[config.mk]
export PLATFORM = asap7
export DESIGN_NAME = serial_word_fifo_flat
export DESIGN_NICKNAME = d
export VERILOG_FILES = /design/src/rtl/serial_word_fifo_pkg.sv /design/src/rtl/serial_word_fifo_if.sv /design/src/rtl/serial_word_fifo_edge_sync.sv /design/src/rtl/serial_word_fifo.sv /design/src/flat_wrapper.sv
export SDC_FILE = /design/constraint.sdc
export NUM_CORES = 1
export LEC_CHECK = 0
export ABC_AREA = 1
export ABC_CLOCK_PERIOD_IN_PS = 280
export BUFFER_PORTS_ARGS = -buffer_cell BUFx2_ASAP7_75t_R
export CORE_MARGIN = 3
export CORE_UTILIZATION = 51
export CORNER = TC
export CTS_CLUSTER_DIAMETER = 30
export DETAILED_ROUTE_END_ITERATION = 10
export GPL_TIMING_DRIVEN = 1
export PLACE_DENSITY = 0.8
export SYNTH_ARGS = -nofsm -noshare
export SYNTH_HDL_FRONTEND = slang
export SYNTH_HIERARCHICAL = 1
export SYNTH_MINIMUM_KEEP_SIZE = 0
export SYNTH_SLANG_ARGS = --single-unit
[constraint.sdc]
# times in ps, capacitances in fF
create_clock -name clock_1MHz -period 280 [get_ports clock_1MHz]
set_input_delay 28 -clock clock_1MHz [delete_from_list [all_inputs] [get_ports clock_1MHz]]
set_output_delay 28 -clock clock_1MHz [all_outputs]
set_load 10 [all_outputs]
[src/rtl/serial_word_fifo_pkg.sv]
// Shared types and sizing helpers for the bit-serial word FIFO.
package serial_fifo_pkg;

  localparam int DEFAULT_WIDTH = 8;
  localparam int DEFAULT_DEPTH = 8;

  typedef enum logic [1:0] {
    IDLE  = 2'd0,
    SHIFT = 2'd1,
    HOLD  = 2'd2
  } state_t;

  function automatic int ptr_width(input int depth);
    return (depth > 1) ? $clog2(depth) : 1;
  endfunction

  function automatic int cnt_width(input int depth);
    return ptr_width(depth) + 1;
  endfunction

endpackage

[src/rtl/serial_word_fifo_if.sv]
// Strobe/status bundle between the serial word FIFO and its user.
interface serial_word_fifo_if
  import serial_fifo_pkg::*;
#(
  parameter int WIDTH = DEFAULT_WIDTH,
  parameter int DEPTH = DEFAULT_DEPTH
);

  logic                        data_in;
  logic                        write_in;
  logic                        enqueue_in;
  logic                        dequeue_in;
  logic                        status_out;
  logic [WIDTH-1:0]            data_out;
  logic                        word_rdy_out;
  logic                        full_out;
  logic                        empty_out;
  logic [cnt_width(DEPTH)-1:0] count_out;
  logic                        ovf_out;

  modport slave (
    input  data_in, write_in, enqueue_in, dequeue_in,
    output status_out, data_out, word_rdy_out, full_out, empty_out, count_out, ovf_out
  );

  modport master (
    output data_in, write_in, enqueue_in, dequeue_in,
    input  status_out, data_out, word_rdy_out, full_out, empty_out, count_out, ovf_out
  );

endinterface

[src/rtl/serial_word_fifo_edge_sync.sv]
// Two-flop synchroniser followed by a single-cycle rising-edge pulse.
module edge_sync (
  input  logic clock_1MHz,
  input  logic rst,
  input  logic strobe,
  output logic pulse
);

  logic s1, s2, s3;

  always_ff @(posedge clock_1MHz) begin
    if (rst) begin
      s1 <= 1'b0;
      s2 <= 1'b0;
      s3 <= 1'b0;
    end else begin
      s1 <= strobe;
      s2 <= s1;
      s3 <= s2;
    end
  end

  assign pulse = s2 & ~s3;

endmodule

[src/rtl/serial_word_fifo.sv]
// Bit-serial deserialiser feeding a DEPTH-entry circular word FIFO.
// Build option AUTO_ENQUEUE_EN: a completed word is pushed without enqueue_in.
//
// state | meaning
// IDLE  | no bits collected, ready for a new serial word
// SHIFT | collecting bits, bitcnt holds bits received so far
// HOLD  | complete word waiting to be pushed into the FIFO
module serial_word_fifo
  import serial_fifo_pkg::*;
#(
  parameter int WIDTH     = DEFAULT_WIDTH,
  parameter int DEPTH     = DEFAULT_DEPTH,
  parameter bit MSB_FIRST = 1'b1
) (
  input logic               clock_1MHz,
  input logic               rst,
  serial_word_fifo_if.slave bus
);

  localparam int PW = ptr_width(DEPTH);
  localparam int CW = cnt_width(DEPTH);
  localparam int BW = $clog2(WIDTH + 1);
  localparam logic [CW-1:0] CNT_FULL = CW'(DEPTH);
  localparam logic [BW-1:0] BIT_LAST = BW'(WIDTH - 1);

  logic wr_pulse, enq_pulse, deq_pulse, enq_trig;
  logic din_s1, din_s2;

  state_t           state_q, state_d;
  logic [BW-1:0]    bitcnt_q, bitcnt_d;
  logic [WIDTH-1:0] shreg_q, shreg_d, shifted;
  logic [CW-1:0]    count_q, count_d;
  logic [PW-1:0]    wr_ptr_q, rd_ptr_q;
  logic [WIDTH-1:0] mem [DEPTH];
  logic [WIDTH-1:0] data_q;
  logic             ovf_q, status_q;
  logic             full, empty, push_req, push_go, pop_go, ovf_set;

  edge_sync u_sync_write (.clock_1MHz(clock_1MHz), .rst(rst), .strobe(bus.write_in),   .pulse(wr_pulse));
  edge_sync u_sync_enq   (.clock_1MHz(clock_1MHz), .rst(rst), .strobe(bus.enqueue_in), .pulse(enq_pulse));
  edge_sync u_sync_deq   (.clock_1MHz(clock_1MHz), .rst(rst), .strobe(bus.dequeue_in), .pulse(deq_pulse));

`ifdef AUTO_ENQUEUE_EN
  logic unused_enq;
  assign unused_enq = enq_pulse;
  assign enq_trig   = 1'b1;
`else
  assign enq_trig   = enq_pulse;
`endif

  assign full     = (count_q == CNT_FULL);
  assign empty    = (count_q == '0);
  assign pop_go   = deq_pulse & ~empty;
  assign push_req = (state_q == HOLD) & enq_trig;
  // A pop in the same cycle frees the slot, so a push into a full FIFO is legal then.
  assign push_go  = push_req & (~full | pop_go);
  assign ovf_set  = push_req & full & ~pop_go;
  assign shifted  = MSB_FIRST ? {shreg_q[WIDTH-2:0], din_s2} : {din_s2, shreg_q[WIDTH-1:1]};

  always_comb begin
    state_d  = state_q;
    bitcnt_d = bitcnt_q;
    shreg_d  = shreg_q;
    case (state_q)
      IDLE: begin
        bitcnt_d = '0;
        if (wr_pulse) begin
          shreg_d  = shifted;
          bitcnt_d = BW'(1);
          state_d  = SHIFT;
        end
      end
      SHIFT: begin
        if (wr_pulse) begin
          shreg_d  = shifted;
          bitcnt_d = bitcnt_q + 1'b1;
          if (bitcnt_q == BIT_LAST) state_d = HOLD;
        end
      end
      HOLD: begin
        if (push_go) begin
          state_d  = IDLE;
          bitcnt_d = '0;
        end
      end
      default: begin
        state_d  = IDLE;
        bitcnt_d = '0;
      end
    endcase
  end

  always_comb begin
    count_d = count_q;
    case ({push_go, pop_go})
      2'b10:   count_d = count_q + 1'b1;
      2'b01:   count_d = count_q - 1'b1;
      default: count_d = count_q;
    endcase
  end

  always_ff @(posedge clock_1MHz) begin
    if (rst) begin
      state_q  <= IDLE;
      bitcnt_q <= '0;
      shreg_q  <= '0;
      count_q  <= '0;
      wr_ptr_q <= '0;
      rd_ptr_q <= '0;
      data_q   <= '0;
      ovf_q    <= 1'b0;
      status_q <= 1'b1;
      din_s1   <= 1'b0;
      din_s2   <= 1'b0;
    end else begin
      // Data bit follows the same two-flop delay as its write strobe.
      din_s1   <= bus.data_in;
      din_s2   <= din_s1;
      state_q  <= state_d;
      bitcnt_q <= bitcnt_d;
      shreg_q  <= shreg_d;
      count_q  <= count_d;
      status_q <= (state_d == IDLE) && (count_d != CNT_FULL);
      if (push_go) wr_ptr_q <= wr_ptr_q + 1'b1;
      if (pop_go) begin
        data_q   <= mem[rd_ptr_q];
        rd_ptr_q <= rd_ptr_q + 1'b1;
      end
      if (ovf_set) ovf_q <= 1'b1;
    end
  end

  always_ff @(posedge clock_1MHz) begin
    if (push_go) mem[wr_ptr_q] <= shreg_q;
  end

  assign bus.status_out   = status_q;
  assign bus.data_out     = data_q;
  assign bus.word_rdy_out = (state_q == HOLD);
  assign bus.full_out     = full;
  assign bus.empty_out    = empty;
  assign bus.count_out    = count_q;
  assign bus.ovf_out      = ovf_q;

endmodule
[src/flat_wrapper.sv]
// flat-port wrapper written by rule: the top's interface ports become plain ports
module serial_word_fifo_flat import serial_fifo_pkg::*;
#(
  parameter int WIDTH     = DEFAULT_WIDTH,
  parameter int DEPTH     = DEFAULT_DEPTH,
  parameter bit MSB_FIRST = 1'b1
)
  (clock_1MHz, rst, bus_data_in, bus_write_in, bus_enqueue_in, bus_dequeue_in, bus_status_out, bus_data_out, bus_word_rdy_out, bus_full_out, bus_empty_out, bus_count_out, bus_ovf_out);
  serial_word_fifo_if #(.WIDTH(WIDTH), .DEPTH(DEPTH)) bus_i ();
  input logic clock_1MHz;
  input logic rst;
  input wire logic [$bits(bus_i.data_in)-1:0] bus_data_in;
  input wire logic [$bits(bus_i.write_in)-1:0] bus_write_in;
  input wire logic [$bits(bus_i.enqueue_in)-1:0] bus_enqueue_in;
  input wire logic [$bits(bus_i.dequeue_in)-1:0] bus_dequeue_in;
  output wire logic [$bits(bus_i.status_out)-1:0] bus_status_out;
  output wire logic [$bits(bus_i.data_out)-1:0] bus_data_out;
  output wire logic [$bits(bus_i.word_rdy_out)-1:0] bus_word_rdy_out;
  output wire logic [$bits(bus_i.full_out)-1:0] bus_full_out;
  output wire logic [$bits(bus_i.empty_out)-1:0] bus_empty_out;
  output wire logic [$bits(bus_i.count_out)-1:0] bus_count_out;
  output wire logic [$bits(bus_i.ovf_out)-1:0] bus_ovf_out;
  assign bus_i.data_in = bus_data_in;
  assign bus_i.write_in = bus_write_in;
  assign bus_i.enqueue_in = bus_enqueue_in;
  assign bus_i.dequeue_in = bus_dequeue_in;
  assign bus_status_out = bus_i.status_out;
  assign bus_data_out = bus_i.data_out;
  assign bus_word_rdy_out = bus_i.word_rdy_out;
  assign bus_full_out = bus_i.full_out;
  assign bus_empty_out = bus_i.empty_out;
  assign bus_count_out = bus_i.count_out;
  assign bus_ovf_out = bus_i.ovf_out;
  serial_word_fifo #(.WIDTH(WIDTH), .DEPTH(DEPTH), .MSB_FIRST(MSB_FIRST)) u_core (.clock_1MHz(clock_1MHz), .rst(rst), .bus(bus_i));
endmodule
[asap7_excerpts/config.mk]
# From asap7/config.mk (excerpt)
# The design's config.mk overrides what is set with ?=.
export DONT_USE_CELLS          = *x1p*_ASAP7* *xp*_ASAP7*
export DONT_USE_CELLS          += SDF* ICG*
export MIN_ROUTING_LAYER       ?= M2
export MIN_CLK_ROUTING_LAYER   ?= M4
export MAX_ROUTING_LAYER       ?= M7
[asap7_excerpts/tech.lef]
# From asap7/lef/asap7_tech_1x_201209.lef (excerpt)
LAYER M2
  TYPE ROUTING ;
  DIRECTION HORIZONTAL ;
  WIDTH 0.018 ;
  PITCH 0.045 0.036 ;
END M2
LAYER M3
  TYPE ROUTING ;
  DIRECTION VERTICAL ;
  PITCH 0.036 ;
  WIDTH 0.018 ;
END M3
LAYER M4
  TYPE ROUTING ;
  DIRECTION HORIZONTAL ;
  PITCH 0.048 ;
  WIDTH 0.024 ;
END M4
LAYER M5
  TYPE ROUTING ;
  DIRECTION VERTICAL ;
  PITCH 0.048 ;
  WIDTH 0.024 ;
END M5
LAYER M6
  TYPE ROUTING ;
  DIRECTION HORIZONTAL ;
  PITCH 0.064 ;
  WIDTH 0.032 ;
END M6
LAYER M7
  TYPE ROUTING ;
  DIRECTION VERTICAL ;
  PITCH 0.064 ;
  WIDTH 0.032 ;
  TYPE ROUTING ;
  DIRECTION VERTICAL ;
END M7
# From asap7/lef/asap7sc7p5t_28_R_1x_220121a.lef (excerpt)
SITE asap7sc7p5t
  CLASS CORE ;
  SIZE 0.054 BY 0.270 ;
END asap7sc7p5t
[asap7_excerpts/setRC.tcl]
# From asap7/setRC.tcl (excerpt)
# kohm/um and fF/um, for estimates until the routed wires are extracted.
set_layer_rc -layer M2 -resistance 4.62311E-02 -capacitance 1.84542E-01
set_layer_rc -layer M3 -resistance 3.63251E-02 -capacitance 1.53955E-01
set_layer_rc -layer M4 -resistance 2.03083E-02 -capacitance 1.89434E-01
set_layer_rc -layer M5 -resistance 1.93005E-02 -capacitance 1.71593E-01
set_layer_rc -layer M6 -resistance 1.18619E-02 -capacitance 1.76146E-01
set_layer_rc -layer M7 -resistance 1.25311E-02 -capacitance 1.47030E-01
set_wire_rc -signal -resistance 3.23151E-02 -capacitance 1.73323E-01
set_wire_rc -clock -resistance 5.13971E-02 -capacitance 1.44549E-01
[asap7_excerpts/cells.lib]
/* Excerpt of the cell library that the flow read, with its values unchanged. Cells: for some kinds
   of gate, the type with the most total area after synthesis (run 1). Some cells of the worst setup
   path after layout (run 1) are included. Some of that path's arcs have their delay table, with
   only the index points near the path's slews and loads. Further tables are examples, with their
   first few index points only. All files have the units and conditions of the first. Other cells,
   attributes and tables are omitted. */
/* asap7/lib/NLDM/asap7sc7p5t_AO_RVT_TT_nldm_211120.lib.gz */
library (asap7sc7p5t_AO_RVT_TT_nldm_211120) {
  delay_model : table_lookup;
  capacitive_load_unit (1,ff);
  leakage_power_unit : "1pW";
  time_unit : "1ps";
  voltage_unit : "1V";
  nom_temperature : 25;
  nom_voltage : 0.7;
  operating_conditions (PVT_0P7V_25C) {
    process : 1;
    temperature : 25;
    voltage : 0.7;
  }
  cell (AOI21x1_ASAP7_75t_R) {
    area : 0.11664;
    leakage_power () {
      value : 126.959;
    }
    pin (Y) {
      direction : output;
      function : "(!A1 * !B) + (!A2 * !B)";
      max_capacitance : 23.04;
    }
    pin (A1) {
      direction : input;
      capacitance : 1.11252;
    }
    pin (A2) {
      direction : input;
      capacitance : 0.963289;
    }
    pin (B) {
      direction : input;
      capacitance : 1.13437;
    }
  }
}
/* asap7/lib/NLDM/asap7sc7p5t_INVBUF_RVT_TT_nldm_220122.lib.gz */
library (asap7sc7p5t_INVBUF_RVT_TT_nldm_211120) {
  lu_table_template (delay_template_7x7_x1) {
    variable_1 : input_net_transition;
    variable_2 : total_output_net_capacitance;
  }
  cell (BUFx6f_ASAP7_75t_R) {
    area : 0.1458;
    pin (Y) {
      direction : output;
      function : "A";
      max_capacitance : 184.32;
      timing () {
        related_pin : "A";
        timing_sense : positive_unate;
        timing_type : combinational;
        cell_fall (delay_template_7x7_x1) {
          index_1 ("20, 40, 80");
          index_2 ("2.88, 5.76, 11.52");
          values ( \
            "21.2604, 23.4789, 27.2467", \
            "27.2737, 29.6023, 33.501", \
            "35.5785, 38.1133, 42.1747" \
          );
        }
      }
    }
    pin (A) {
      direction : input;
      capacitance : 1.20287;
    }
  }
}
/* asap7/lib/NLDM/asap7sc7p5t_OA_RVT_TT_nldm_211120.lib.gz */
library (asap7sc7p5t_OA_RVT_TT_nldm_211120) {
  cell (OA21x2_ASAP7_75t_R) {
    area : 0.10206;
    leakage_power () {
      value : 177.822;
    }
    pin (Y) {
      direction : output;
      function : "(A1 * B) + (A2 * B)";
      max_capacitance : 92.16;
    }
    pin (A1) {
      direction : input;
      capacitance : 0.554684;
    }
    pin (A2) {
      direction : input;
      capacitance : 0.584891;
    }
    pin (B) {
      direction : input;
      capacitance : 0.572654;
    }
  }
}
/* asap7/lib/NLDM/asap7sc7p5t_SEQ_RVT_TT_nldm_220123.lib */
library (asap7sc7p5t_SEQ_RVT_TT_nldm_220123) {
  lu_table_template (delay_template_7x7) {
    variable_1 : input_net_transition;
    variable_2 : total_output_net_capacitance;
  }
  power_lut_template (passive_power_template_7x1) {
    variable_1 : input_transition_time;
  }
  cell (DFFHQNx1_ASAP7_75t_R) {
    area : 0.2916;
    leakage_power () {
      value : 229.737;
    }
    pin (QN) {
      direction : output;
      function : "IQN";
      max_capacitance : 46.08;
    }
    pin (CLK) {
      direction : input;
      capacitance : 0.474736;
      internal_power () {
        when : "(!D * !QN)";
        fall_power (passive_power_template_7x1) {
          index_1 ("5, 10, 20");
          values ( \
            "0.573837, 0.570405, 0.564506" \
          );
        }
      }
    }
    pin (D) {
      direction : input;
      capacitance : 0.558822;
    }
    ff (IQN,IQNN) {
      clocked_on : "CLK";
      next_state : "!D";
    }
  }
  cell (DFFHQNx2_ASAP7_75t_R) {
    area : 0.30618;
    pin (QN) {
      direction : output;
      function : "IQN";
      max_capacitance : 92.16;
      timing () {
        related_pin : "CLK";
        timing_sense : non_unate;
        timing_type : rising_edge;
        cell_fall (delay_template_7x7) {
          index_1 ("10, 20, 40");
          index_2 ("1.44, 2.88");
          values ( \
            "58.7106, 64.7409", \
            "62.0202, 68.0518", \
            "67.6857, 73.7106" \
          );
        }
      }
    }
    pin (CLK) {
      direction : input;
      capacitance : 0.474859;
    }
    pin (D) {
      direction : input;
      capacitance : 0.559029;
    }
    ff (IQN,IQNN) {
      clocked_on : "CLK";
      next_state : "!D";
    }
  }
}
/* asap7/lib/NLDM/asap7sc7p5t_SIMPLE_RVT_TT_nldm_211120.lib.gz */
library (asap7sc7p5t_SIMPLE_RVT_TT_nldm_211120) {
  lu_table_template (delay_template_7x7_x1) {
    variable_1 : input_net_transition;
    variable_2 : total_output_net_capacitance;
  }
  cell (NAND2x1_ASAP7_75t_R) {
    area : 0.08748;
    leakage_power () {
      value : 91.2355;
    }
    pin (Y) {
      direction : output;
      function : "(!A) + (!B)";
      max_capacitance : 46.08;
      timing () {
        related_pin : "B";
        timing_sense : negative_unate;
        timing_type : combinational;
        cell_rise (delay_template_7x7_x1) {
          index_1 ("10, 20");
          index_2 ("0.72, 1.44");
          values ( \
            "10.162, 13.1686", \
            "13.3084, 16.7799" \
          );
        }
      }
    }
    pin (A) {
      direction : input;
      capacitance : 0.990183;
    }
    pin (B) {
      direction : input;
      capacitance : 0.990331;
    }
  }
  cell (NOR2x1_ASAP7_75t_R) {
    area : 0.08748;
    leakage_power () {
      value : 82.0628;
    }
    pin (Y) {
      direction : output;
      function : "(!A * !B)";
      max_capacitance : 46.08;
    }
    pin (A) {
      direction : input;
      capacitance : 1.00136;
    }
    pin (B) {
      direction : input;
      capacitance : 1.01718;
    }
  }
  cell (NOR2x2_ASAP7_75t_R) {
    area : 0.1458;
    pin (Y) {
      direction : output;
      function : "(!A * !B)";
      max_capacitance : 92.16;
      timing () {
        related_pin : "B";
        timing_sense : negative_unate;
        timing_type : combinational;
        cell_fall (delay_template_7x7_x1) {
          index_1 ("5, 10, 20");
          index_2 ("1.44, 2.88, 5.76");
          values ( \
            "7.57852, 10.0167, 14.8267", \
            "9.17407, 11.6296, 16.5004", \
            "11.8038, 14.945, 20.0166" \
          );
        }
      }
    }
    pin (A) {
      direction : input;
      capacitance : 1.93079;
    }
    pin (B) {
      direction : input;
      capacitance : 2.05083;
    }
  }
}
# [The excerpt's cells in the synthesized netlist (run 1)]
[synth_cells_by_type] cell_type="DFFHQNx1" n=109 area_um2=31.784
[synth_cells_by_type] cell_type="OA21x2" n=101 area_um2=10.308
[synth_cells_by_type] cell_type="NAND2x1" n=89 area_um2=7.786
[synth_cells_by_type] cell_type="AOI21x1" n=35 area_um2=4.082
[synth_cells_by_type] cell_type="NOR2x1" n=27 area_um2=2.362
[synth_cells_by_type] cell_type="BUFx6f" n=11 area_um2=1.604
[synth_cells_by_type] cell_type="NOR2x2" n=2 area_um2=0.292
[synth_cells_by_type] cell_type="types not in the excerpt (20)" n=173 area_um2=15.076
[synth_cells_by_type] cell_type="all cells" n=547 area_um2=73.294

# [Slew, load and delay along the final worst setup path (run 1)]
# Extracted parasitics: loads include the wires, and delays are computed at the effective capacitance, not at the whole load.
[layout_path_start] path_type="register -> register" launch_clk_at_ps=69.1
[layout_arcs] cell_type="DFFHQNx2" arc="CLK -> QN" edge_in_out="rise -> fall" wire_delay_in_ps=0.0 in_slew_ps=33.1 fanout=2 output_load_fF=2.30 cell_delay_ps=69.3
[layout_arcs] cell_type="BUFx6f" arc="A -> Y" edge_in_out="fall -> fall" wire_delay_in_ps=0.1 in_slew_ps=27.6 fanout=3 output_load_fF=4.95 cell_delay_ps=25.0
[layout_arcs] cell_type="NAND2x2" arc="A -> Y" edge_in_out="fall -> rise" wire_delay_in_ps=0.3 in_slew_ps=11.2 fanout=1 output_load_fF=2.15 cell_delay_ps=13.9
[layout_arcs] cell_type="NOR2x2" arc="B -> Y" edge_in_out="rise -> fall" wire_delay_in_ps=0.2 in_slew_ps=16.4 fanout=2 output_load_fF=2.16 cell_delay_ps=12.2
[layout_arcs] cell_type="AOI21x1" arc="A2 -> Y" edge_in_out="fall -> rise" wire_delay_in_ps=0.4 in_slew_ps=17.3 fanout=3 output_load_fF=4.14 cell_delay_ps=26.8
[layout_arcs] cell_type="NAND2x1" arc="A -> Y" edge_in_out="rise -> fall" wire_delay_in_ps=0.4 in_slew_ps=43.5 fanout=4 output_load_fF=2.89 cell_delay_ps=21.9
[layout_arcs] cell_type="OR3x1" arc="A -> Y" edge_in_out="fall -> fall" wire_delay_in_ps=0.2 in_slew_ps=28.4 fanout=2 output_load_fF=3.26 cell_delay_ps=42.6
[layout_arcs] cell_type="BUFx6f" arc="A -> Y" edge_in_out="fall -> fall" wire_delay_in_ps=0.8 in_slew_ps=30.0 fanout=8 output_load_fF=9.13 cell_delay_ps=28.4
[layout_arcs] cell_type="NAND2x1" arc="B -> Y" edge_in_out="fall -> rise" wire_delay_in_ps=1.0 in_slew_ps=16.8 fanout=1 output_load_fF=0.72 cell_delay_ps=12.3
[layout_arcs] cell_type="OA21x2" arc="B -> Y" edge_in_out="rise -> rise" wire_delay_in_ps=0.1 in_slew_ps=17.8 fanout=1 output_load_fF=0.59 cell_delay_ps=22.6
[layout_capture] arrival_time_ps=347.2 required_time_ps=337.3 path_slack_ps=-9.9

==> flow_summary.html, run 1 <==
<table>
<tr><th>Metric</th><th>Value</th></tr>
<tr><th colspan="2">Status</th></tr>
<tr><td>Status</td><td>finished with violations</td></tr>
<tr><td>Violated checks</td><td>negative setup slack</td></tr>
<tr><th colspan="2">Worst setup path</th></tr>
<tr><td>Largest incremental delay on the critical path</td><td>about 70 ps</td></tr>
<tr><td>Setup crit start kind</td><td>flip-flop</td></tr>
<tr><td>CP max stage cell</td><td>DFFHQNx2</td></tr>
<tr><td>Type of the worst setup path</td><td>flip-flop to flip-flop</td></tr>
<tr><td>Ordered cell list for the critical path</td><td>BUFx6f &gt; NAND2x2 &gt; NOR2x2 &gt; AOI21x1 &gt; NAND2x1 &gt; OR3x1 &gt; BUFx6f &gt; NAND2x1 &gt; OA21x2</td></tr>
<tr><td>Arr. time, crit path</td><td>between 300 and 400 ps</td></tr>
<tr><td>Critical path fanouts, max</td><td>8</td></tr>
<tr><td>Data required time at the worst endpoint</td><td>between 300 and 400 ps</td></tr>
<tr><td>Buf+Inv Stages, Crit Path</td><td>2</td></tr>
<tr><td>Kind of cell adding the most delay to the critical path</td><td>simple AND/OR/NAND/NOR gates</td></tr>
<tr><td>Category of the worst setup path capture point</td><td>flip-flop</td></tr>
<tr><th colspan="2">Cells and area</th></tr>
<tr><td>FILL cells</td><td>between 600 and 700</td></tr>
<tr><td>Count of antenna diodes in the layout</td><td>0</td></tr>
<tr><td>Highest-count cells in the layout ignoring fill and taps</td><td>107 x DFFHQNx1, 101 x OA21x2, 64 x NAND2x1</td></tr>
<tr><td>Final core area utilization</td><td>60.49%</td></tr>
<tr><td>Layout overhead on the synthesized area</td><td>14.34%</td></tr>
<tr><td>Fin cells</td><td>700</td></tr>
<tr><td>Fraction of final layout cells sized beyond drive strength 1</td><td>between 40 and 50%</td></tr>
<tr><td>Leading cell type in the layout, fill and taps excluded</td><td>DFFHQNx1</td></tr>
<tr><td>Total Nets Final</td><td>roughly 600</td></tr>
<tr><td>Area used by multi-input combinational logic</td><td>between 30 and 40 sq um</td></tr>
<tr><td>Sequential cell area</td><td>~32 sq um</td></tr>
<tr><th colspan="2">Floorplan</th></tr>
<tr><td>Die area</td><td>approximately 320 sq um</td></tr>
<tr><td>Die extent in x</td><td>~18 microns</td></tr>
<tr><td>Initial cell density of the core</td><td>52.90%</td></tr>
<tr><td>Row count</td><td>43</td></tr>
<tr><td>Num ports</td><td>23</td></tr>
<tr><td>Core ar.</td><td>138.6 sq um</td></tr>
<tr><td>Die outline height</td><td>around 18 microns</td></tr>
<tr><th colspan="2">STA</th></tr>
<tr><td>Final Worst Setup Slack</td><td>-9.917 ps</td></tr>
<tr><td>Post-route fraction of the period consumed by the critical path</td><td>103.5%</td></tr>
<tr><td>Max Freq</td><td>between 3000 and 4000 MHz</td></tr>
<tr><td>Number of pins exceeding their max-slew limit in the final report</td><td>0</td></tr>
<tr><td>Rel. slew slack</td><td>a little over three fifths</td></tr>
<tr><td>Final worst path period need</td><td>between 200 and 300 ps</td></tr>
<tr><td>Final Hold Fails</td><td>0</td></tr>
<tr><td>RSZ-0062 raised after global routing</td><td>yes</td></tr>
<tr><td>Final setup violating endpoints</td><td>64</td></tr>
<tr><td>Transition time at the pin with the least slew margin</td><td>around 120 ps</td></tr>
<tr><td>Worst hold slack after final layout</td><td>roughly 4.3 ps</td></tr>
<tr><td>Final Skew</td><td>5.642 ps</td></tr>
<tr><td>Setup Total Neg Slack</td><td>-392.9 ps</td></tr>
<tr><th colspan="2">Drt</th></tr>
<tr><td>Via total after detailed routing</td><td>approximately 4700</td></tr>
<tr><td>1st-iter DRT viols</td><td>around 100</td></tr>
<tr><td>Number of remaining DRC errors</td><td>0</td></tr>
<tr><td>First-pass DRT Iterations</td><td>4</td></tr>
<tr><td>Post-DR vias/cell</td><td>slightly below 7</td></tr>
<tr><td>Sum of routed wire length over all layers</td><td>about 1300 microns</td></tr>
<tr><td>Post-detailed-route wirelength per cell</td><td>between 1.5 and 2 microns</td></tr>
<tr><td>Antenna-violating nets left</td><td>0</td></tr>
<tr><th colspan="2">Clock tree</th></tr>
<tr><td>CTS max path bufs</td><td>2</td></tr>
<tr><td>Total CTS buffers</td><td>9</td></tr>
<tr><td>Total number of H-tree levels</td><td>3</td></tr>
<tr><td>Clock-pin slew of the registers on the worst-case setup and hold paths</td><td>roughly 33 ps</td></tr>
<tr><td>Root buffer cell</td><td>BUFx4</td></tr>
<tr><td>Clock tree from TritonCTS</td><td>built</td></tr>
<tr><td>Clock Latency Late Sink</td><td>approximately 69 ps</td></tr>
<tr><td>Number of sinks on the clock net</td><td>between 100 and 150</td></tr>
<tr><th colspan="2">GRT</th></tr>
<tr><td>Tot GR Track Use</td><td>4.877%</td></tr>
<tr><td>Number of global-route vias before repair</td><td>4247</td></tr>
<tr><td>First-pass GRT wire length</td><td>between 2000 and 2500 microns</td></tr>
<tr><td>Total overflow reported by the global router</td><td>0</td></tr>
<tr><td>Maximum number of pins on one net before global-route repair</td><td>31</td></tr>
<tr><th colspan="2">Place</th></tr>
<tr><td>Inst Count DP</td><td>660</td></tr>
<tr><td>Detail Placement HPWL</td><td>906.7 microns</td></tr>
<tr><td>Number of port buffers</td><td>22</td></tr>
<tr><td>GP Congestion</td><td>0.5372</td></tr>
<tr><th colspan="2">Synth</th></tr>
<tr><td>Count of mapped cells out of synthesis</td><td>547</td></tr>
<tr><td>Net Count, Synth</td><td>around 550</td></tr>
<tr><td>Average footprint of a synthesized cell</td><td>0.1340 sq um</td></tr>
<tr><td>Seq cells post-synth</td><td>109</td></tr>
<tr><td>YS warnings</td><td>36</td></tr>
<tr><td>Seq/Total Area, Yosys</td><td>a little over two fifths</td></tr>
<tr><td>Post-Syn Area</td><td>between 70 and 80 sq um</td></tr>
<tr><td>Distinct cell type count of the synthesized netlist</td><td>27</td></tr>
<tr><th colspan="2">Power and ir drop</th></tr>
<tr><td>Final Power</td><td>848.6 uW</td></tr>
<tr><td>Leakage power of the design</td><td>0.09467 uW</td></tr>
<tr><td>Highest ir drop seen on vdd</td><td>roughly 5100 uV</td></tr>
<tr><td>Power density cells</td><td>10130 nW/um^2</td></tr>
<tr><th colspan="2">Hold path</th></tr>
<tr><td>Hold WC Path Type</td><td>input pin to flip-flop</td></tr>
<tr><th colspan="2">Flow run</th></tr>
<tr><td>MaxCap Viol Count</td><td>0</td></tr>
</table>
synth_stat cells, drive strengths merged:
| master | count | share of area (%) |
|---|---|---|
| AND2 | 5 | 0.60 |
| AND4 | 1 | 0.14 |
| AO21 | 39 | 4.7 |
| NOR2 | 29 | 3.6 |
| NOR3 | 1 | 0.22 |
| OAI21 | 13 | 2.1 |
| BUF | 32 | 5.6 |
| XOR2 | 3 | 0.66 |
| AND3 | 5 | 0.60 |
| NAND3 | 3 | 0.66 |
| AO22 | 1 | 0.18 |
| FA | 1 | 0.28 |
| OA211 | 1 | 0.16 |
| OA21 | 101 | 14 |
| INV | 49 | 3.0 |
| OA22 | 1 | 0.20 |
| NAND2 | 92 | 11 |
| OR3 | 26 | 3.1 |
| AOI21 | 35 | 5.6 |
| DFFHQN | 109 | 43 |
metrics by stage:
stage	instance area [sq um]	setup slack (ps)
after floorplan	74.04	-42.55
after detailed placement	77.62	-19.39
after global placement	77.62	-12.96
final	83.81	-9.917
after global routing	83.81	-16.08
after CTS	82.14	-4.379
per-layer routing:
metal	part of all wire (%)	vias to the layer above	routed length, microns	track usage (%)
M1	-	1916	-	-
M7	0	-	0	0
M6	0	0	0	0
M5	0.82	0	11	0.8165
M4	10	7	136	2.521
M3	50	179	667	9.491
M2	39	2639	523	10.84
worst paths after layout:
kind	start	depth (start not counted)	slack (ps)	to
worst max-delay path	u_core/bus.count_out[0]	9	-10	u_core/mem[0][3]
worst min-delay path	bus_dequeue_in	5	4	u_core/u_sync_deq/s1
worst max register to register	u_core/bus.count_out[0]	9	-10	u_core/mem[0][3]
worst min register to register	u_core/u_sync_deq/s1	1	47	u_core/u_sync_deq/s2
worst min-delay path, stage by stage:
cell,delay (ps)
BUFx2,15
BUFx2,17
BUFx2,17
INVx1,7
NOR2x1,8
logic make-up (layout without fill, tap and decap cells):
group                    after synthesis  count (layout)  synth area share (%)
XOR/XNOR                               3               3                0.6565
buffers and inverters                 81             148                 8.653
adder cells (fa/ha/maj)                1               1                0.2785
AND/OR/NAND/NOR                      162             162                 20.15
flip-flops                           109             109                 43.37
AO/OA/AOI/OAI                        191             191                 26.89
cell type report:
type                            instances  area share [%]
Timing Repair Buffer                   83           9.099
Tap cell                               86           2.992
Multi-Input combinational cell        357           43.70
Inverter                               49           2.749
Clock inverter                          2          0.5567
Clock buffer                           14           2.940
Sequential cell                       109           37.96
timing repair:
action / CTS / global route
hold buffers: 8 / 0
setup buffers: 7 / 5
cloned: 1 / 3
endpoints found under the hold margin: 4 / 0
endpoints found under the setup margin: 69 / 78
resized for setup: 5 / 20
pin swaps: 6 / 8
power by group:
part           internal, uW  switching [uW]  leakage (uW)
Combinational          16.7            20.8        0.0672
Sequential              463            3.34        0.0236
Clock                   183             162       0.00383
Total                   663             186        0.0947
registers in the layout, indices dropped and copies added (netlist names), 2 cells and up:
name / flops
u_core/bus.count_out: 4
u_core/wr_ptr_q: 3
u_core/bitcnt_q: 4
u_core/bus.data_out: 8
u_core/rd_ptr_q: 3
u_core/state_q: 2
u_core/shreg_q: 8
u_core/mem: 64
No activity file was read; power rests on OpenSTA's default activity.
==> run 2, diff against run 1 <==
--- a/config.mk
+++ b/config.mk
@@ -6,15 +6,18 @@
 export NUM_CORES = 1
 export LEC_CHECK = 0
 export ABC_AREA = 1
-export ABC_CLOCK_PERIOD_IN_PS = 280
+export ABC_CLOCK_PERIOD_IN_PS = 360
 export BUFFER_PORTS_ARGS = -buffer_cell BUFx2_ASAP7_75t_R
+export CELL_PAD_IN_SITES_DETAIL_PLACEMENT = 1
+export CELL_PAD_IN_SITES_GLOBAL_PLACEMENT = 2
 export CORE_MARGIN = 3
-export CORE_UTILIZATION = 51
+export CORE_UTILIZATION = 45
 export CORNER = TC
 export CTS_CLUSTER_DIAMETER = 30
 export DETAILED_ROUTE_END_ITERATION = 10
 export GPL_TIMING_DRIVEN = 1
-export PLACE_DENSITY = 0.8
+export HOLD_SLACK_MARGIN = 6.0
+export PLACE_DENSITY = 0.94
 export SYNTH_ARGS = -nofsm -noshare
 export SYNTH_HDL_FRONTEND = slang
 export SYNTH_HIERARCHICAL = 1
==> constraint.sdc (replaced) <==
# times in ps, capacitances in fF
create_clock -name clock_1MHz -period 360 [get_ports clock_1MHz]
set_input_delay 36 -clock clock_1MHz [delete_from_list [all_inputs] [get_ports clock_1MHz]]
set_output_delay 36 -clock clock_1MHz [all_outputs]
set_load 10 [all_outputs]
==> run 2 against run 1 <==
  * The flow now finishes without violations
  * Worst setup slack improved by 28 ps
  * Wire length rose by 5.2%
  * Global-route usage rose by 0.13 points
  * Design area fell by 6.6%
  * Critical path type unchanged
  * Largest cell class unchanged
  * Largest power group unchanged
==> flow_summary.html, run 2 (same netlist as run 1, synthesis figures left out) <==
<table>
<tr><th>Metric</th><th>Value</th></tr>
<tr><th colspan="2">Cells and area</th></tr>
<tr><td>Layout overhead on the synthesized area</td><td>6.763%</td></tr>
<tr><td>Leading cell type in the layout, fill and taps excluded</td><td>DFFHQNx1</td></tr>
<tr><td>Count of antenna diodes in the layout</td><td>0</td></tr>
<tr><td>Fin cells</td><td>670</td></tr>
<tr><td>Flip-flop count of the largest register after layout</td><td>64</td></tr>
<tr><td>Register ranked first by flip-flop count</td><td>u_core/mem</td></tr>
<tr><td>Total Nets Final</td><td>between 500 and 600</td></tr>
<tr><td>FILL cells</td><td>slightly above 1000</td></tr>
<tr><td>Highest-count cells in the layout ignoring fill and taps</td><td>109 x DFFHQNx1, 101 x OA21x2, 89 x NAND2x1</td></tr>
<tr><td>Final core area utilization</td><td>about 50%</td></tr>
<tr><td>Fraction of final layout cells sized beyond drive strength 1</td><td>a little under a third</td></tr>
<tr><th colspan="2">Worst setup path</th></tr>
<tr><td>Buf+Inv Stages, Crit Path</td><td>2</td></tr>
<tr><td>Worst reg2reg endpoint</td><td>u_core/mem[2][1]</td></tr>
<tr><td>Ordered cell list for the critical path</td><td>INVx5 &gt; NAND2x2 &gt; NOR2x2 &gt; AOI21x1 &gt; NAND2x1 &gt; OR3x1 &gt; BUFx3 &gt; OA21x2</td></tr>
<tr><td>Stages on the worst setup path</td><td>8</td></tr>
<tr><td>Critical path fanouts, max</td><td>14</td></tr>
<tr><td>Reg2Reg Launch Point</td><td>u_core/bus.count_out[3]</td></tr>
<tr><td>Category of the worst setup path capture point</td><td>flip-flop</td></tr>
<tr><td>Type of the worst setup path</td><td>flip-flop to flip-flop</td></tr>
<tr><td>Largest incremental delay on the critical path</td><td>between 80 and 90 ps</td></tr>
<tr><td>Setup slack of the most critical reg-to-reg path</td><td>about 18 ps</td></tr>
<tr><td>Setup crit start kind</td><td>flip-flop</td></tr>
<tr><td>CP max stage cell</td><td>DFFHQNx1</td></tr>
<tr><td>Kind of cell adding the most delay to the critical path</td><td>simple AND/OR/NAND/NOR gates</td></tr>
<tr><td>Worst-case reg-to-reg path depth</td><td>8</td></tr>
<tr><td>Data required time at the worst endpoint</td><td>between 400 and 500 ps</td></tr>
<tr><td>Arr. time, crit path</td><td>408 ps</td></tr>
<tr><th colspan="2">STA</th></tr>
<tr><td>Transition time at the pin with the least slew margin</td><td>roughly 140 ps</td></tr>
<tr><td>Final worst path period need</td><td>~340 ps</td></tr>
<tr><td>Setup Total Neg Slack</td><td>0 ps</td></tr>
<tr><td>RSZ-0062 raised after global routing</td><td>no</td></tr>
<tr><td>Final Skew</td><td>between 5 and 6 ps</td></tr>
<tr><td>Max Freq</td><td>2926 MHz</td></tr>
<tr><td>Post-route fraction of the period consumed by the critical path</td><td>a little over nine tenths</td></tr>
<tr><td>Number of pins exceeding their max-slew limit in the final report</td><td>0</td></tr>
<tr><td>Final Hold Fails</td><td>0</td></tr>
<tr><td>Final Worst Setup Slack</td><td>approximately 18 ps</td></tr>
<tr><td>Rel. slew slack</td><td>roughly 56%</td></tr>
<tr><td>Final setup violating endpoints</td><td>0</td></tr>
<tr><td>Worst hold slack after final layout</td><td>approximately 15 ps</td></tr>
<tr><th colspan="2">Drt</th></tr>
<tr><td>Number of remaining DRC errors</td><td>0</td></tr>
<tr><td>Post-detailed-route wirelength per cell</td><td>2.101 microns</td></tr>
<tr><td>Via total after detailed routing</td><td>4644</td></tr>
<tr><td>Antenna-violating nets left</td><td>0</td></tr>
<tr><td>Sum of routed wire length over all layers</td><td>about 1400 microns</td></tr>
<tr><td>1st-iter DRT viols</td><td>70</td></tr>
<tr><td>Post-DR vias/cell</td><td>6.931</td></tr>
<tr><td>First-pass DRT Iterations</td><td>2</td></tr>
<tr><th colspan="2">Clock tree</th></tr>
<tr><td>Number of setup buffers added after CTS</td><td>0</td></tr>
<tr><td>Total CTS buffers</td><td>9</td></tr>
<tr><td>Hold_buf cts</td><td>9</td></tr>
<tr><td>Number of sinks on the clock net</td><td>109</td></tr>
<tr><td>CTS max path bufs</td><td>2</td></tr>
<tr><td>Number of gates resized after cts</td><td>0</td></tr>
<tr><td>Clock tree from TritonCTS</td><td>built</td></tr>
<tr><td>Clock-pin slew of the registers on the worst-case setup and hold paths</td><td>31 ps</td></tr>
<tr><td>Root buffer cell</td><td>BUFx4</td></tr>
<tr><td>Clock Latency Late Sink</td><td>between 60 and 70 ps</td></tr>
<tr><td>Total number of H-tree levels</td><td>3</td></tr>
<tr><th colspan="2">Floorplan</th></tr>
<tr><td>Core ar.</td><td>~160 sq um</td></tr>
<tr><td>Initial cell density of the core</td><td>46.50%</td></tr>
<tr><td>Die area</td><td>~350 sq um</td></tr>
<tr><td>Die outline height</td><td>roughly 19 microns</td></tr>
<tr><td>Row count</td><td>46</td></tr>
<tr><td>Die extent in x</td><td>between 15 and 20 microns</td></tr>
<tr><td>Num ports</td><td>23</td></tr>
<tr><th colspan="2">GRT</th></tr>
<tr><td>First-pass GRT wire length</td><td>roughly 2300 microns</td></tr>
<tr><td>Maximum number of pins on one net before global-route repair</td><td>20</td></tr>
<tr><td>Tot GR Track Use</td><td>under 10%</td></tr>
<tr><td>Total overflow reported by the global router</td><td>0</td></tr>
<tr><td>Number of global-route vias before repair</td><td>roughly 4600</td></tr>
<tr><th colspan="2">Hold path</th></tr>
<tr><td>Startpoint of the tightest hold check path</td><td>bus_enqueue_in</td></tr>
<tr><td>Hold WC Path Type</td><td>input pin to flip-flop</td></tr>
<tr><td>Worst Hold Depth</td><td>5</td></tr>
<tr><td>End of the worst hold path</td><td>u_core/u_sync_enq/s1</td></tr>
<tr><th colspan="2">Place</th></tr>
<tr><td>GP Congestion</td><td>~0.54</td></tr>
<tr><td>Number of port buffers</td><td>22</td></tr>
<tr><td>Inst Count DP</td><td>645</td></tr>
<tr><td>Detail Placement HPWL</td><td>1022 microns</td></tr>
<tr><td>Post-Place Setup Slack</td><td>~26 ps</td></tr>
<tr><th colspan="2">Power and ir drop</th></tr>
<tr><td>Leakage power of the design</td><td>0.08131 uW</td></tr>
<tr><td>Gate power share</td><td>around 4.4%</td></tr>
<tr><td>Proportion of total power due to net switching</td><td>between 20% and 30%</td></tr>
<tr><td>Proportion of power drawn by the clock network</td><td>between 30% and 40%</td></tr>
<tr><td>Int Pwr</td><td>around 500 uW</td></tr>
<tr><td>Fraction of power consumed by sequential logic</td><td>a little under three fifths</td></tr>
<tr><td>Switching component of the power</td><td>approximately 140 uW</td></tr>
<tr><td>Highest ir drop seen on vdd</td><td>between 2000 and 3000 uV</td></tr>
<tr><td>Power density cells</td><td>8243 nW/um^2</td></tr>
<tr><th colspan="2">Status</th></tr>
<tr><td>Status</td><td>complete, no violations</td></tr>
<tr><th colspan="2">Flow run</th></tr>
<tr><td>MaxCap Viol Count</td><td>0</td></tr>
</table>
==> run 2: cell types whose count changed in the layout (fill, tap and decap cells not counted), sizes merged <==
cell	change
BUF	-37
INV	+1
==> run 2: power by group through the flow <==
stage / Clock (uW) / Sequential (uW) / Combinational (uW)
after CTS: 257 / 363 / 28.8
after global placement: 0 / 378 / 26.7
after floorplan: 0 / 378 / 22.1
final: 254 / 363 / 28.6
after detailed placement: 0 / 378 / 27.0
after global routing: 267 / 363 / 30.2
==> run 2: layout make-up <==
class                      instances  area, sq um  area share (%)
sequential                       109        31.78           40.62
clock buffer                      13        2.202           2.813
tap                               92        2.683           3.428
timing repair buffer              47        3.660           4.677
clock inverter                     3       0.5249          0.6708
multi-input combinational        357        35.17           44.94
inverter                          49        2.231           2.851
==> run 2: worst max-delay path by stage <==
stage / to / slack [ps] / start
CTS: u_core/mem[2][1] / 23 / u_core/bus.count_out[3]
global placement: u_core/mem[4][4] / 36 / u_core/bus.count_out[3]
floorplan: u_core/mem[6][4] / 24 / u_core/bus.count_out[3]
detailed placement: u_core/mem[2][1] / 26 / u_core/bus.count_out[3]
global route: u_core/mem[2][1] / 7 / u_core/bus.count_out[3]
finish: u_core/mem[2][1] / 18 / u_core/bus.count_out[3]
==> run 2: worst min-delay path, stage by stage <==
cell and delay, ps:
BUFx2 15, BUFx2 17, BUFx2 17, INVx1 7
NOR2x1 8
==> run 2: layer usage <==
metal  global-route usage (%)  up-vias  wire length (microns)
M2                      9.887     2633                    547
M7                          0        -                      0
M3                      11.05      139                    733
M6                          0        0                      0
M5                      1.032        0                     35
M4                      2.093       28                     91
M1                          -     1844                      -
==> run 2: metrics by stage <==
step           total power [uW]  cell area (sq um)
2_1_floorplan             400.1              73.29
3_3_place_gp              404.9              74.87
3_5_place_dp              405.3              74.87
4_1_cts                   648.6              78.25
5_1_grt                   660.2              78.25
6_report                  645.0              78.25
==> run 3, diff against run 2 <==
--- a/config.mk
+++ b/config.mk
@@ -8,16 +8,14 @@
 export ABC_AREA = 1
 export ABC_CLOCK_PERIOD_IN_PS = 360
 export BUFFER_PORTS_ARGS = -buffer_cell BUFx2_ASAP7_75t_R
-export CELL_PAD_IN_SITES_DETAIL_PLACEMENT = 1
-export CELL_PAD_IN_SITES_GLOBAL_PLACEMENT = 2
 export CORE_MARGIN = 3
-export CORE_UTILIZATION = 45
+export CORE_UTILIZATION = 51
 export CORNER = TC
 export CTS_CLUSTER_DIAMETER = 30
 export DETAILED_ROUTE_END_ITERATION = 10
 export GPL_TIMING_DRIVEN = 1
 export HOLD_SLACK_MARGIN = 6.0
-export PLACE_DENSITY = 0.94
+export PLACE_DENSITY = 0.77
 export SYNTH_ARGS = -nofsm -noshare
 export SYNTH_HDL_FRONTEND = slang
 export SYNTH_HIERARCHICAL = 1
==> run 3 against run 2 <==
  * Global-route usage decreased by 0.43 points
  * First-iteration DRC count decreased by 5.7%
  * Design area decreased by 1.3%
  * Sequential share of layout area increased by 0.54 points
  * Die area decreased by 8.1%
  * Clock power decreased by 19%
  * Register-to-register slack improved by 6 ps
  * Clock-buffer cell count unchanged
  * Sequential power about the same
  * Clock skew increased by 0.65 ps
  * Worst setup slack improved by 5.8 ps
  * Core utilization increased by 6.1 points
  * Largest cell class unchanged
==> flow_summary.html, run 3 (same netlist as run 1, synthesis figures left out) <==
<table>
<tr><th>Metric</th><th>Value</th></tr>
<tr><th colspan="2">Worst setup path</th></tr>
<tr><td>Arr. time, crit path</td><td>391 ps</td></tr>
<tr><td>Category of the worst setup path capture point</td><td>flip-flop</td></tr>
<tr><td>Setup slack of the most critical reg-to-reg path</td><td>~24 ps</td></tr>
<tr><td>Reg2Reg Launch Point</td><td>u_core/bus.count_out[3]</td></tr>
<tr><td>Launching element of the worst setup path</td><td>u_core/bus.count_out[3]</td></tr>
<tr><td>Worst-case reg-to-reg path depth</td><td>8</td></tr>
<tr><td>Data required time at the worst endpoint</td><td>between 400 and 500 ps</td></tr>
<tr><td>Worst reg2reg endpoint</td><td>u_core/mem[0][5]</td></tr>
<tr><td>Setup crit start kind</td><td>flip-flop</td></tr>
<tr><td>Critical path fanouts, max</td><td>15</td></tr>
<tr><td>Capturing instance or port of the critical path</td><td>u_core/mem[0][5]</td></tr>
<tr><td>Type of the worst setup path</td><td>flip-flop to flip-flop</td></tr>
<tr><th colspan="2">GRT</th></tr>
<tr><td>First-pass GRT wire length</td><td>just under 2000 microns</td></tr>
<tr><td>Maximum number of pins on one net before global-route repair</td><td>31</td></tr>
<tr><td>Number of global-route vias before repair</td><td>~4200</td></tr>
<tr><td>Tot GR Track Use</td><td>under 10%</td></tr>
<tr><td>Total overflow reported by the global router</td><td>0</td></tr>
<tr><th colspan="2">Floorplan</th></tr>
<tr><td>Initial cell density of the core</td><td>52.90%</td></tr>
<tr><td>Core ar.</td><td>138.6 sq um</td></tr>
<tr><td>Die extent in x</td><td>17.99 microns</td></tr>
<tr><td>Row count</td><td>43</td></tr>
<tr><td>Num ports</td><td>23</td></tr>
<tr><td>Die outline height</td><td>roughly 18 microns</td></tr>
<tr><td>Die area</td><td>~320 sq um</td></tr>
<tr><th colspan="2">Power and ir drop</th></tr>
<tr><td>Fraction of power consumed by sequential logic</td><td>60.7%</td></tr>
<tr><td>Proportion of total power due to net switching</td><td>a little under a quarter</td></tr>
<tr><td>Gate power share</td><td>4.6%</td></tr>
<tr><td>Proportion of power drawn by the clock network</td><td>~35%</td></tr>
<tr><td>Int Pwr</td><td>between 400 and 500 uW</td></tr>
<tr><td>Leakage power of the design</td><td>0.07974 uW</td></tr>
<tr><td>Power density cells</td><td>approximately 7700 nW/um^2</td></tr>
<tr><td>Switching component of the power</td><td>approximately 140 uW</td></tr>
<tr><td>Highest ir drop seen on vdd</td><td>3253 uV</td></tr>
<tr><td>Final Power</td><td>~600 uW</td></tr>
<tr><th colspan="2">Cells and area</th></tr>
<tr><td>Flip-flop count of the largest register after layout</td><td>64</td></tr>
<tr><td>Highest-count cells in the layout ignoring fill and taps</td><td>109 x DFFHQNx1, 101 x OA21x2, 89 x NAND2x1</td></tr>
<tr><td>Total Nets Final</td><td>577</td></tr>
<tr><td>FILL cells</td><td>724</td></tr>
<tr><td>Count of antenna diodes in the layout</td><td>0</td></tr>
<tr><td>Register ranked first by flip-flop count</td><td>u_core/mem</td></tr>
<tr><td>Layout overhead on the synthesized area</td><td>5.351%</td></tr>
<tr><td>Area used by multi-input combinational logic</td><td>~35 sq um</td></tr>
<tr><td>Leading cell type in the layout, fill and taps excluded</td><td>DFFHQNx1</td></tr>
<tr><td>Sequential cell area</td><td>roughly 32 sq um</td></tr>
<tr><td>Fraction of final layout cells sized beyond drive strength 1</td><td>~31%</td></tr>
<tr><th colspan="2">Drt</th></tr>
<tr><td>Antenna-violating nets left</td><td>0</td></tr>
<tr><td>Sum of routed wire length over all layers</td><td>approximately 1200 microns</td></tr>
<tr><td>Top metal layer carrying routed signals</td><td>M5</td></tr>
<tr><td>1st-iter DRT viols</td><td>66</td></tr>
<tr><td>Via total after detailed routing</td><td>4409</td></tr>
<tr><td>M3 Routed Length</td><td>approximately 610 microns</td></tr>
<tr><td>Number of remaining DRC errors</td><td>0</td></tr>
<tr><td>Routed length on M4</td><td>between 100 and 150 microns</td></tr>
<tr><td>Post-detailed-route wirelength per cell</td><td>between 1.5 and 2 microns</td></tr>
<tr><td>First-pass DRT Iterations</td><td>2</td></tr>
<tr><td>DRT M2 WL</td><td>459 microns</td></tr>
<tr><td>Post-DR vias/cell</td><td>roughly 6.7</td></tr>
<tr><th colspan="2">STA</th></tr>
<tr><td>Max Freq</td><td>between 2000 and 3000 MHz</td></tr>
<tr><td>Number of pins exceeding their max-slew limit in the final report</td><td>0</td></tr>
<tr><td>Rel. slew slack</td><td>roughly 53%</td></tr>
<tr><td>RSZ-0062 raised after global routing</td><td>no</td></tr>
<tr><td>Final Hold Fails</td><td>0</td></tr>
<tr><td>Final worst path period need</td><td>336.0 ps</td></tr>
<tr><td>Setup Total Neg Slack</td><td>0 ps</td></tr>
<tr><td>Final setup violating endpoints</td><td>0</td></tr>
<tr><td>Post-route fraction of the period consumed by the critical path</td><td>between 90% and 100%</td></tr>
<tr><td>Transition time at the pin with the least slew margin</td><td>roughly 150 ps</td></tr>
<tr><td>Final Skew</td><td>between 5 and 6 ps</td></tr>
<tr><th colspan="2">Place</th></tr>
<tr><td>GP Congestion</td><td>approximately 0.57</td></tr>
<tr><td>Number of port buffers</td><td>22</td></tr>
<tr><td>Detail Placement HPWL</td><td>between 800 and 900 microns</td></tr>
<tr><th colspan="2">Clock tree</th></tr>
<tr><td>Clock-pin slew of the registers on the worst-case setup and hold paths</td><td>30 ps</td></tr>
<tr><td>Total number of H-tree levels</td><td>3</td></tr>
<tr><td>Root buffer cell</td><td>BUFx4</td></tr>
<tr><td>Total CTS buffers</td><td>9</td></tr>
<tr><td>Clock Latency Late Sink</td><td>between 60 and 70 ps</td></tr>
<tr><td>CTS max path bufs</td><td>2</td></tr>
<tr><td>Clock tree from TritonCTS</td><td>built</td></tr>
<tr><td>Number of sinks on the clock net</td><td>109</td></tr>
<tr><th colspan="2">Hold path</th></tr>
<tr><td>Hold WC Path Type</td><td>input pin to flip-flop</td></tr>
<tr><th colspan="2">Flow run</th></tr>
<tr><td>MaxCap Viol Count</td><td>0</td></tr>
<tr><th colspan="2">Status</th></tr>
<tr><td>Status</td><td>complete, no violations</td></tr>
</table>
run 3: cell count changes in the layout (fill, tap and decap cells not counted):
cell and change:
CKINVDCx6p67 -1, BUFx2 +1, BUFx10 -2, BUFx3 -2
BUFx24 -1, BUFx4f +1, CKINVDCx5p33 +1
run 3: routing by layer:
layer / global-route usage [%] / vias up
M1: - / 1838
M2: 9.245 / 2393
M3: 9.694 / 163
M4: 2.400 / 15
M5: 0.7794 / 0
M6: 0 / 0
M7: 0 / -
run 3: power by group through the flow:
stage	sequential [uW]	clock (uW)	combinational [uW]
global placement	378	0	26.1
CTS	363	209	27.8
floorplan	378	0	22.1
global route	363	219	29.3
detailed placement	378	0	26.4
finish	363	207	27.7
run 3: layout make-up:
type / count / area share (%)
Timing Repair Buffer: 44 / 4.418
Tap cell: 86 / 3.248
Sequential cell: 109 / 41.16
Clock inverter: 3 / 0.6420
Multi-Input combinational cell: 357 / 45.54
Clock buffer: 13 / 2.096
Inverter: 49 / 2.889
run 3: worst min-delay path by stage:
stage	startpoint	endpoint	slack, ps	cells after the start
after global routing	bus_enqueue_in	u_core/u_sync_enq/s1	12	5
after global placement	u_core/u_sync_deq/s1	u_core/u_sync_deq/s2	49	1
after floorplan	rst	u_core/u_sync_deq/s2	31	1
final	bus_enqueue_in	u_core/u_sync_enq/s1	14	5
after CTS	bus_write_in	u_core/u_sync_write/s1	11	5
after detailed placement	u_core/u_sync_write/s1	u_core/u_sync_write/s2	50	1
run 3: repair_timing:
action / CTS / global route
setup buffers: 0 / 0
setup endpoints to repair: 0 / 0
hold buffers: 8 / 0
endpoints found under the hold margin: 4 / 0
gates resized for setup: 0 / 0
run 3: stage by stage:
step	hold WS [ps]	setup slack (ps)	std cells	instance area (sq um)	util, %
2_1_floorplan	31.50	23.58	547	73.29	-
3_3_place_gp	49.25	31.37	637	74.52	53.78
3_5_place_dp	50.14	29.35	637	74.52	53.78
4_1_cts	11.34	26.44	661	77.22	55.73
5_1_grt	11.51	11.78	661	77.22	55.73
6_report	14.26	23.98	661	77.22	55.73
run 3: worst max-delay path, stage by stage (launching register included):
cell and delay (ps):
DFFHQNx1 83, INVx5 16, NAND2x2 15, NOR2x2 16, AOI21x1 31, NAND2x1 24
OR3x1 77, NAND2x1 29, OA21x2 26
